[src/rtl/prog_run_sequencer.sv]
// Launches the integer square-root program on the CPU: loads the operand into data memory,
// starts the CPU, waits for Ack or a timeout, then reads the result back from data memory.
module prog_run_sequencer #(
    parameter logic [7:0] ADDR_HI      = 8'd16,
    parameter logic [7:0] ADDR_LO      = 8'd17,
    parameter logic [7:0] ADDR_RES     = 8'd18,
    parameter int         START_CYCLES = 2,
    parameter int         TIMEOUT      = 65535
) (
    input  logic        Clk,
    input  logic        Reset,
    input  logic        Req,
    input  logic [15:0] Operand,
    output logic        Busy,
    output logic        Done,
    output logic [7:0]  Result,
    output logic        TimedOut,
    output logic        CpuStart,
    input  logic        CpuAck,
    output logic        MemSel,
    output logic [7:0]  MemAddr,
    output logic [7:0]  MemWrData,
    output logic        MemWrEn,
    input  logic [7:0]  MemRdData
);

    localparam logic [2:0] IDLE    = 3'd0;
    localparam logic [2:0] WR_HI   = 3'd1;
    localparam logic [2:0] WR_LO   = 3'd2;
    localparam logic [2:0] START   = 3'd3;
    localparam logic [2:0] RUN     = 3'd4;
    localparam logic [2:0] RD_ADDR = 3'd5;
    localparam logic [2:0] RD_CAP  = 3'd6;
    localparam logic [2:0] DONE    = 3'd7;

    localparam int START_W = (START_CYCLES > 1) ? $clog2(START_CYCLES) : 1;
    localparam int RUN_W   = $clog2(TIMEOUT + 1);

    logic [2:0]         state_reg, state_next;
    logic [15:0]        op_reg, op_next;
    logic [START_W-1:0] start_cnt_reg, start_cnt_next;
    logic [RUN_W-1:0]   run_cnt_reg, run_cnt_next;
    logic [7:0]         result_next;
    logic               timed_out_next;
    logic [7:0]         mem_addr_next;
    logic [7:0]         mem_wr_data_next;

    always_comb begin
        state_next     = state_reg;
        op_next        = op_reg;
        start_cnt_next = start_cnt_reg;
        run_cnt_next   = run_cnt_reg;
        result_next    = Result;
        timed_out_next = TimedOut;
        case (state_reg)
            IDLE: begin
                if (Req) begin
                    op_next        = Operand;
                    timed_out_next = 1'b0;
                    start_cnt_next = '0;
                    run_cnt_next   = '0;
                    if (Operand == 16'd0) begin
                        state_next  = DONE;
                        result_next = 8'd0;
                    end else begin
                        state_next = WR_HI;
                    end
                end
            end
            WR_HI: state_next = WR_LO;
            WR_LO: begin
                state_next     = START;
                start_cnt_next = '0;
            end
            START: begin
                if (start_cnt_reg == START_W'(START_CYCLES - 1)) begin
                    state_next   = RUN;
                    run_cnt_next = '0;
                end else begin
                    start_cnt_next = start_cnt_reg + 1'b1;
                end
            end
            RUN: begin
                // First RUN cycle has run_cnt_reg==0; an Ack seen there is left over from the last run.
                if (CpuAck && run_cnt_reg != '0) begin
                    state_next = RD_ADDR;
                end else if (run_cnt_reg == RUN_W'(TIMEOUT - 1)) begin
                    state_next     = DONE;
                    timed_out_next = 1'b1;
                    result_next    = 8'd0;
                    run_cnt_next   = RUN_W'(TIMEOUT);
                end else begin
                    run_cnt_next = run_cnt_reg + 1'b1;
                end
            end
            RD_ADDR: state_next = RD_CAP;
            RD_CAP: begin
                state_next  = DONE;
                result_next = MemRdData;
            end
            DONE:    state_next = IDLE;
            default: state_next = IDLE;
        endcase

        mem_addr_next    = 8'd0;
        mem_wr_data_next = 8'd0;
        case (state_next)
            WR_HI: begin
                mem_addr_next    = ADDR_HI;
                mem_wr_data_next = op_next[15:8];
            end
            WR_LO: begin
                mem_addr_next    = ADDR_LO;
                mem_wr_data_next = op_next[7:0];
            end
            RD_ADDR, RD_CAP: mem_addr_next = ADDR_RES;
            default: ;
        endcase
    end

    // Outputs are decoded from the next state so they line up with the state they describe.
    always_ff @(posedge Clk or negedge Reset) begin
        if (!Reset) begin
            state_reg     <= IDLE;
            op_reg        <= 16'd0;
            start_cnt_reg <= '0;
            run_cnt_reg   <= '0;
            Busy          <= 1'b0;
            Done          <= 1'b0;
            Result        <= 8'd0;
            TimedOut      <= 1'b0;
            CpuStart      <= 1'b0;
            MemSel        <= 1'b1;
            MemAddr       <= 8'd0;
            MemWrData     <= 8'd0;
            MemWrEn       <= 1'b0;
        end else begin
            state_reg     <= state_next;
            op_reg        <= op_next;
            start_cnt_reg <= start_cnt_next;
            run_cnt_reg   <= run_cnt_next;
            Busy          <= (state_next != IDLE);
            Done          <= (state_next == DONE);
            Result        <= result_next;
            TimedOut      <= timed_out_next;
            CpuStart      <= (state_next == START);
            MemSel        <= !((state_next == START) || (state_next == RUN));
            MemAddr       <= mem_addr_next;
            MemWrData     <= mem_wr_data_next;
            MemWrEn       <= (state_next == WR_HI) || (state_next == WR_LO);
        end
    end

endmodule

[config.mk]
export PLATFORM = ihp-sg13g2
export DESIGN_NAME = prog_run_sequencer
export DESIGN_NICKNAME = d
export VERILOG_FILES = /design/src/rtl/prog_run_sequencer.sv
export SDC_FILE = /design/constraint.sdc
export NUM_CORES = 1
export LEC_CHECK = 0
export ABC_AREA = 1
export BUFFER_PORTS_ARGS = -buffer_cell sg13g2_buf_2
export CAP_MARGIN = 10
export CORE_MARGIN = 20
export CORE_UTILIZATION = 40
export DETAILED_ROUTE_END_ITERATION = 8
export GPL_TIMING_DRIVEN = 0
export PLACE_DENSITY = 0.66
export SLEW_MARGIN = 20
export SYNTH_ARGS = -nofsm -noshare
export SYNTH_HDL_FRONTEND = slang
export SYNTH_SLANG_ARGS = --single-unit
export TNS_END_PERCENT = 5
[constraint.sdc]
create_clock -name Clk -period 1.29 [get_ports Clk]
set_input_delay 0.0645 -clock Clk [delete_from_list [all_inputs] [get_ports Clk]]
set_output_delay 0.0645 -clock Clk [all_outputs]
set_load 0.05 [all_outputs]
Word-level counts from Yosys, hierarchy flattened. Cells that the tools add are included.

Output and inout bits: 30. Flip-flop bits (word level): 66.

Reductions and logical operators: 17. $add $sub $neg: 2. Multiplexer cells: 26. Equality and inequality tests: 20.

Operators with widths (number): $mux W16 (6); $pmux W16 S3 (1); $mux W8 (4); $eq A3 B3 Y1 const B (8); $pmux W3 S8 (1); $pmux W8 S3 (1); $add A16 B1 Y16 const B (1); $eq A16 B16 Y1 const B (1); $logic_not A16 Y1 (1); $pmux W8 S2 (1); $reduce_bool A16 Y1 (1); $mux W3 (5); $pmux W5 S3 (1); $eq A3 B2 Y1 const B (4); $reduce_bool A3 Y1 (4); $ne A2 B2 Y1 const B (5); $reduce_and A4 Y1 (2); $eq A3 B1 Y1 const B (2); $reduce_and A5 Y1 (1); $mux W1 (4); $logic_not A3 Y1 (1); $pmux W1 S3 (1); $logic_or A1 B1 Y1 (2); $pmux W1 S2 (1); other kinds (6) (6).

Logic depth before layout (Yosys ltp). Gate-level depths: netlist of the first run.

Depth in word-level cells: 7. Depth in mapped cells: 10.

Worst setup path after synthesis of the first run. OpenSTA, ideal clock, no wires.

Path type: register to register. From: register state_reg[1]. To: register MemAddr[4]. Cell stages (with the launch flop): 10. Path slack: 275 ps. Arrival: 889 ps. Buffers on the path: 1. Required time: 1164 ps. Cell sequence: dfrbpq_1 nor2_2 nand2_2 nor2_2 buf_8 nand3_1 nand2_1 nor3_2 nand2_2 nand3_1.

Cells in the longest elaborated chain, start to end: 6.

RTL lines: start: declaration (RTL line 39) `logic [2:0] state_reg, state_next;`; start signal: assignment (RTL line 138) `state_reg <= state_next;`; $mux W3 (RTL line 87) `end else if (run_cnt_reg == RUN_W'(TIMEOUT - 1)) begin`; $mux W3 (RTL line 85) `if (CpuAck && run_cnt_reg != '0) begin`; $pmux W3 S8 (*) (RTL line 55) `case (state_reg)`; $eq A3 B3 Y1 (RTL line 107) `case (state_next)`; $reduce_or A2 Y1 (RTL line 107); $pmux W5 S3 (*) (RTL line 107); named net mem_addr_next[4] (RTL line 45) `logic [7:0] mem_addr_next;`; end signal: assignment (RTL line 148) `MemAddr <= mem_addr_next;`; end: declaration (RTL line 21) `output logic [7:0] MemAddr,`.

The timed path passes the listed nets; every way through them passes the cells marked *. A chain may end at the register's enable or synchronous reset.

Final worst setup path of the first run.
From: register state_reg[2]. To: register run_cnt_reg[7].

Cells in the longest elaborated chain, start to end: 3.

RTL lines: $eq A3 B3 Y1, or another cell as far along (RTL line 55); $ne A2 B2 Y1 (no line) / $reduce_bool A3 Y1 (equally long branches); $reduce_and A4 Y1 (no line); end signal: assignment (RTL line 141) `run_cnt_reg <= run_cnt_next;`; end: declaration (RTL line 42) `logic [RUN_W-1:0] run_cnt_reg, run_cnt_next;`.

Parallel ways exist; a longest one is shown, timed or not.

==> qor.txt, run 1 <==
HPWL after detailed placement: 6.88 mm
Core Util, Final: 51.5%
Slowest cell on crit path: dfrbpq_2
Synth cell types: 29
Max reg flops: 16
Synthesis Warnings: 1
Top Ports: 58
Worst endpoint data arrival time: 1.34 ns
Psw: 0.00185 W
Fin crit period: 1.21 ns
Most numerous cell in the Yosys netlist: nand2_1
Global route overflow: 0
VDD IR max: 11.4 mV
Commonest cells in the netlist: nand2_1, dfrbpq_1, nor2_1, inv_1, a21oi_1
Sequential area share after synthesis: 54.0%
Filler instances: 682
Post-Syn Area: 0.00480 mm²
CTS Buf Count: 9
Clock-pin slew on the worst setup and hold paths: 0.05 ns
First-pass GRT wire length: 13.4 mm
RSZ-0062 raised after global routing: true
WHS: 0.0107 ns
Root buf cell: buf_4
Final Power: 0.00598 W
Xor and xnor area share after synthesis: 0%
Clock Path Buffers: 2
Max incr delay on CP: 0.23 ns
CTS tree: done
Die H: 150 µm
Simple-gate share of the synthesized area: 27.8%
Status: finished clean
Starting density of the core: 41.7%
Critical Setup Path Class: flip-flop to flip-flop
Initial antenna violation count: 0
Part of the cycle the worst path needs: 94.0%
Wire length on Metal4: 139 µm
Drt drc: 0
WL Metal3: 3.89 mm
Synth area leader: dfrbpq_1
Setup TNS: 0 ns
Drt wl/cell: 21.8 µm
Layout Area Growth over Synthesis: 23.6%
Post-synthesis compound-gate area fraction: 8.16%
Cell Rows: 28
Layout Cells excl Fill: 415
Nets@finish: 442
Req. time, crit path: 1.42 ns
H-tree depth: 3
Power share of the clock group: 10.1%
Dominant synthesized flop cell: dfrbpq_1
Hold Fails Final Rpt: 0
Static Leak: 380 nW
Total routed wirelength: 9.03 mm
Vias per cell: 5.28
# diodes: 0
Metal2 wire length: 5.00 mm
FMAX: 825 MHz
Mux cell area share after synthesis: 2.91%
Critical path cell sequence: inv_4 > nand3_1 > nor2b_1 > or2_2 > nand3_1 > buf_4 > buf_8 > buf_4 > a21oi_2 > nor2_2
Max-fanout violation count: 0
Largest net degree at the start of global routing: 9
DIE AREA: 0.0224 mm²
Tap Cells: 0
Worst min-delay path class: input pin to flip-flop
Max-cap violations: 0
Share of power burned in registers: 52.5%
Synth Instances: 309
Crit start category: flip-flop
Largest family of logic cells by synthesized area: simple AND/OR/NAND/NOR gates
Vias: 2193
Final setup fails: 0
CP max FO: 8
Switching share of power: 31.0%
Core area: 0.0115 mm²
Latest clock arrival within the worst-skew pair: 0.23 ns
Rel. slew slack: 90.4%
Share of cells above drive strength 1: 30.4%
Worst Setup End Kind: flip-flop
Placed Cells incl. Taps: 382
Internal power: 0.00413 W
Worst Skew: 0.00409 ns
Antenna Violating Nets Remaining: 0
Worst Tran Pin Value: 0.242 ns
Vias in the first global route: 2187
FF+latch count, synth: 53
Largest cells by area after synthesis: dfrbpq_1, nand2_1, nor2_1
Gate power share: 37.4%
Initial drt markers: 81
Highest routed layer: Metal4
1st-pass router iterations: 4
Max Slew Vio Count: 0
Port-buffer cells: 52
GRT Resource Usage Total: 5.45%
Num Clock Sinks: 53
Die X: 150 µm
Post-synth top area share: 54.0%
Pwr dens: 1010 mW/mm²
GP Congestion: 0.480
Synthesized area per cell: 15.5 µm²
## worst paths after layout
kind	endpoint	slack [ns]	startpoint	cells after the start
min in group asynchronous	run_cnt_reg[9]	0.23	Reset	2
setup / recovery	run_cnt_reg[7]	0.08	state_reg[2]	10
hold reg to reg	Result[1]	0.29	Result[1]	2
setup reg to reg	run_cnt_reg[7]	0.08	state_reg[2]	10
max in group asynchronous	Result[4]	0.75	Reset	3
hold / removal	Result[5]	0.01	MemRdData[5]	3
## repair_timing
item                                   in CTS  in global routing
hold buffers                               12                  1
pin swaps                                   3                  4
endpoints found under the hold margin      12                  1
gates resized for setup                    10                 18
setup buffers                               4                  4
setup endpoints to repair                  33                 22
## power groups by stage
stage	Clock [W]	Combinational (W)	Sequential, W
floorplan	0	0.00101	0.00363
global placement	0	0.00201	0.00315
detailed placement	0	0.00209	0.00316
CTS	0.000636	0.00217	0.00314
global route	0.000683	0.00241	0.00318
finish	0.000604	0.00224	0.00314
## final cells by class
cell class / count / area (µm²) / area share, %
inverter: 38 / 221 / 3.73
tie: 5 / 36.3 / 0.611
clock buffer: 9 / 131 / 2.20
sequential: 53 / 2620 / 44.0
clock inverter: 3 / 16.3 / 0.275
timing repair buffer: 90 / 927 / 15.6
buffer: 9 / 112 / 1.89
multi-input combinational: 208 / 1880 / 31.6
## worst max-delay path: cells and delay by family (launching register included)
kind | cells | cell delay [ns]
flip-flops | 1 | 0.23
AO/OA/AOI/OAI | 1 | 0.07
AND/OR/NAND/NOR | 5 | 0.46
buffers and inverters | 4 | 0.34
## metal layers
metal	global-route usage, %	vias up
Metal5	0	-
Metal4	0	0
Metal3	8.55	37
Metal2	13.9	942
Metal1	-	1214
## per-stage QoR
step                      setup slack [ns]  cell area, µm²
after CTS                          0.00553            5830
after floorplan                      0.275            4830
after detailed placement            -0.368            5430
after global placement              0.0501            5310
after global routing               -0.0116            5940
final                               0.0779            5940
## layout by cell type, fill, tap and decap left out
cell type / n
a21o_1: 2
a21oi_1: 18
a21oi_2: 4
and2_1: 1
buf_1: 23
buf_2: 55
buf_4: 12
buf_8: 5
dfrbpq_1: 42
dfrbpq_2: 11
dlygate4sd3_1: 13
inv_1: 37
inv_2: 2
inv_4: 2
mux2_2: 7
nand2_1: 64
nand2_2: 13
nand2b_1: 4
nand2b_2: 1
nand3_1: 10
nand3b_1: 2
nand4_1: 2
nor2_1: 43
nor2_2: 9
nor2b_1: 4
nor2b_2: 2
nor3_1: 2
nor3_2: 2
nor4_1: 1
o21ai_1: 16
or2_2: 1
tielo: 5
## logic make-up after synthesis
kind of cell | Yosys count
compound gates | 40
buf+inv | 47
flops | 53
mux | 7
other cells | 1
simple gates | 161
(Power assumes the default switching activity.)
==> run 2: changes to the inputs <==
==> constraint.sdc (replaced) <==
create_clock -name Clk -period 1.29 [get_ports Clk]
set_input_delay 0.129 -clock Clk [delete_from_list [all_inputs] [get_ports Clk]]
set_output_delay 0.129 -clock Clk [all_outputs]
set_load 0.05 [all_outputs]
==> run 2 against run 1 <==
  * Register-to-register slack hardly changed
  * Critical path depth is the same
  * Fmax rose by 0.19%
  * Sequential share of layout area grew 1.6 points
  * Clock power grew 0.7%
  * Via count is 1.4% lower
  * Highest routed layer unchanged
  * Critical endpoint unchanged
  * Worst hold slack better by 0.051 ns
  * Global-route usage fell by 0.082 points
  * Die area unchanged
  * Critical path type unchanged
  * Cell count is 3.1% lower
==> qor.txt, run 2 (synthesis results as in run 1) <==
CP max FO: 8
Rel. slew slack: 90.4%
Most frequent cells in the layout: nand2_1, buf_2, nor2_1
Layout Area Growth over Synthesis: 19.2%
GP Congestion: 0.480
Die H: 150 µm
CTS tree: done
Clock-pin slew on the worst setup and hold paths: 0.05 ns
Psw: 0.00184 W
Core area: 0.0115 mm²
Placed Cells incl. Taps: 382
Largest net degree at the start of global routing: 9
Part of the cycle the worst path needs: 93.8%
Crit start category: flip-flop
Starting density of the core: 41.7%
Die X: 150 µm
Final Power: 0.00595 W
Internal power: 0.00410 W
H-tree depth: 3
Share of power burned in registers: 52.7%
Drt wl/cell: 22.1 µm
Root buf cell: buf_4
Vias: 2163
Worst Slack Setup Final: 0.0802 ns
Placement Cell Area: 0.00543 mm²
Fin crit period: 1.21 ns
Status: finished clean
Max Slew Vio Count: 0
Initial drt markers: 72
FMAX: 827 MHz
Worst Skew: 0.00380 ns
Clock Path Buffers: 2
Global route overflow: 0
Tap Cells: 0
DIE AREA: 0.0224 mm²
Final setup fails: 0
Vias per cell: 5.38
Filler instances: 702
Share of cells above drive strength 1: 31.3%
GRT Resource Usage Total: 5.36%
Power share of the clock group: 10.2%
Hold buffer count at cts: 0
Worst min-delay path class: input pin to flip-flop
# diodes: 0
Gate power share: 37.1%
Max-fanout violation count: 0
Nets@finish: 429
Critical Setup Path Class: flip-flop to flip-flop
Commonest non-fill, non-tap cell in the layout: nand2_1
Initial antenna violation count: 0
Switching share of power: 31.0%
HPWL after detailed placement: 6.88 mm
WHS: 0.0614 ns
VDD IR max: 11.5 mV
Total routed wirelength: 8.90 mm
Cell Rows: 28
Worst Setup End Kind: flip-flop
Pwr dens: 1040 mW/mm²
Static Leak: 388 nW
Latest clock arrival within the worst-skew pair: 0.23 ns
Num Clock Sinks: 53
Vias in the first global route: 2150
Max-cap violations: 0
RSZ-0062 raised after global routing: true
CTS Buf Count: 9
Port-buffer cells: 52
Antenna Violating Nets Remaining: 0
Top Ports: 58
1st-pass router iterations: 4
Hold Fails Final Rpt: 0
Worst endpoint data arrival time: 1.33 ns
Dpl ws: -0.368 ns
Layout Cells excl Fill: 402
First-pass GRT wire length: 13.2 mm
Drt drc: 0
Worst Tran Pin Value: 0.242 ns
Req. time, crit path: 1.41 ns
Max reg flops: 16
Finished Cell Area: 0.00573 mm²
[run 2: area by class of cell]
cell class | instances | area, µm² | area share (%)
repair buffers | 77 | 715 | 12.5
flip-flops and latches | 53 | 2620 | 45.7
clock buffers | 9 | 131 | 2.28
multi-input cells | 208 | 1880 | 32.8
inverters | 38 | 221 | 3.86
plain buffers | 9 | 112 | 1.96
tie cells | 5 | 36.3 | 0.634
clock inverters | 3 | 16.3 | 0.285
[run 2: layer usage]
layer	vias up	track usage, %	share of wire (%)	wire length, µm
Metal5	-	0	0	0
Metal4	0	0	2.2	196
Metal3	39	8.50	43	3850
Metal1	1189	-	-	-
Metal2	935	13.6	55	4850
[run 2: final timing paths]
path	start	endpoint	slack [ns]	depth (start not counted)
worst max-delay path	state_reg[2]	run_cnt_reg[7]	0.08	10
worst min-delay path	MemRdData[1]	Result[1]	0.06	3
worst max register to register	state_reg[2]	run_cnt_reg[7]	0.08	10
worst min register to register	Result[1]	Result[1]	0.29	2
max in group asynchronous	Reset	Result[4]	0.68	3
min in group asynchronous	Reset	run_cnt_reg[9]	0.30	2
[run 2: power by group through the flow]
stage / clock [W] / combinational [W] / sequential, W
finish: 0.000608 / 0.00221 / 0.00314
global route: 0.000688 / 0.00238 / 0.00317
CTS: 0.000636 / 0.00215 / 0.00314
detailed placement: 0 / 0.00209 / 0.00316
global placement: 0 / 0.00201 / 0.00315
floorplan: 0 / 0.00101 / 0.00363
[run 2: per-stage QoR]
step	util (%)	setup TNS (ns)
3_3_place_gp	46.0	0
2_1_floorplan	-	0
4_1_cts	48.9	0
6_report	49.7	0
5_1_grt	49.7	-0.0344
3_5_place_dp	47.1	-5.82
[run 2: worst max-delay path, cell delays in order (launching register included)]
cell and delay [ns]:
dfrbpq_2 0.23, inv_4 0.04, nand3_1 0.11, nor2b_1 0.11, or2_2 0.11, nand3_1 0.09
buf_4 0.11, buf_8 0.08, buf_4 0.10, a21oi_2 0.07, nor2_2 0.04
[run 2: timing repair]
action,in CTS,in global routing
gates resized for setup,10,18
endpoints found under the setup margin,33,22
pin swaps,3,4
setup buffers,4,4
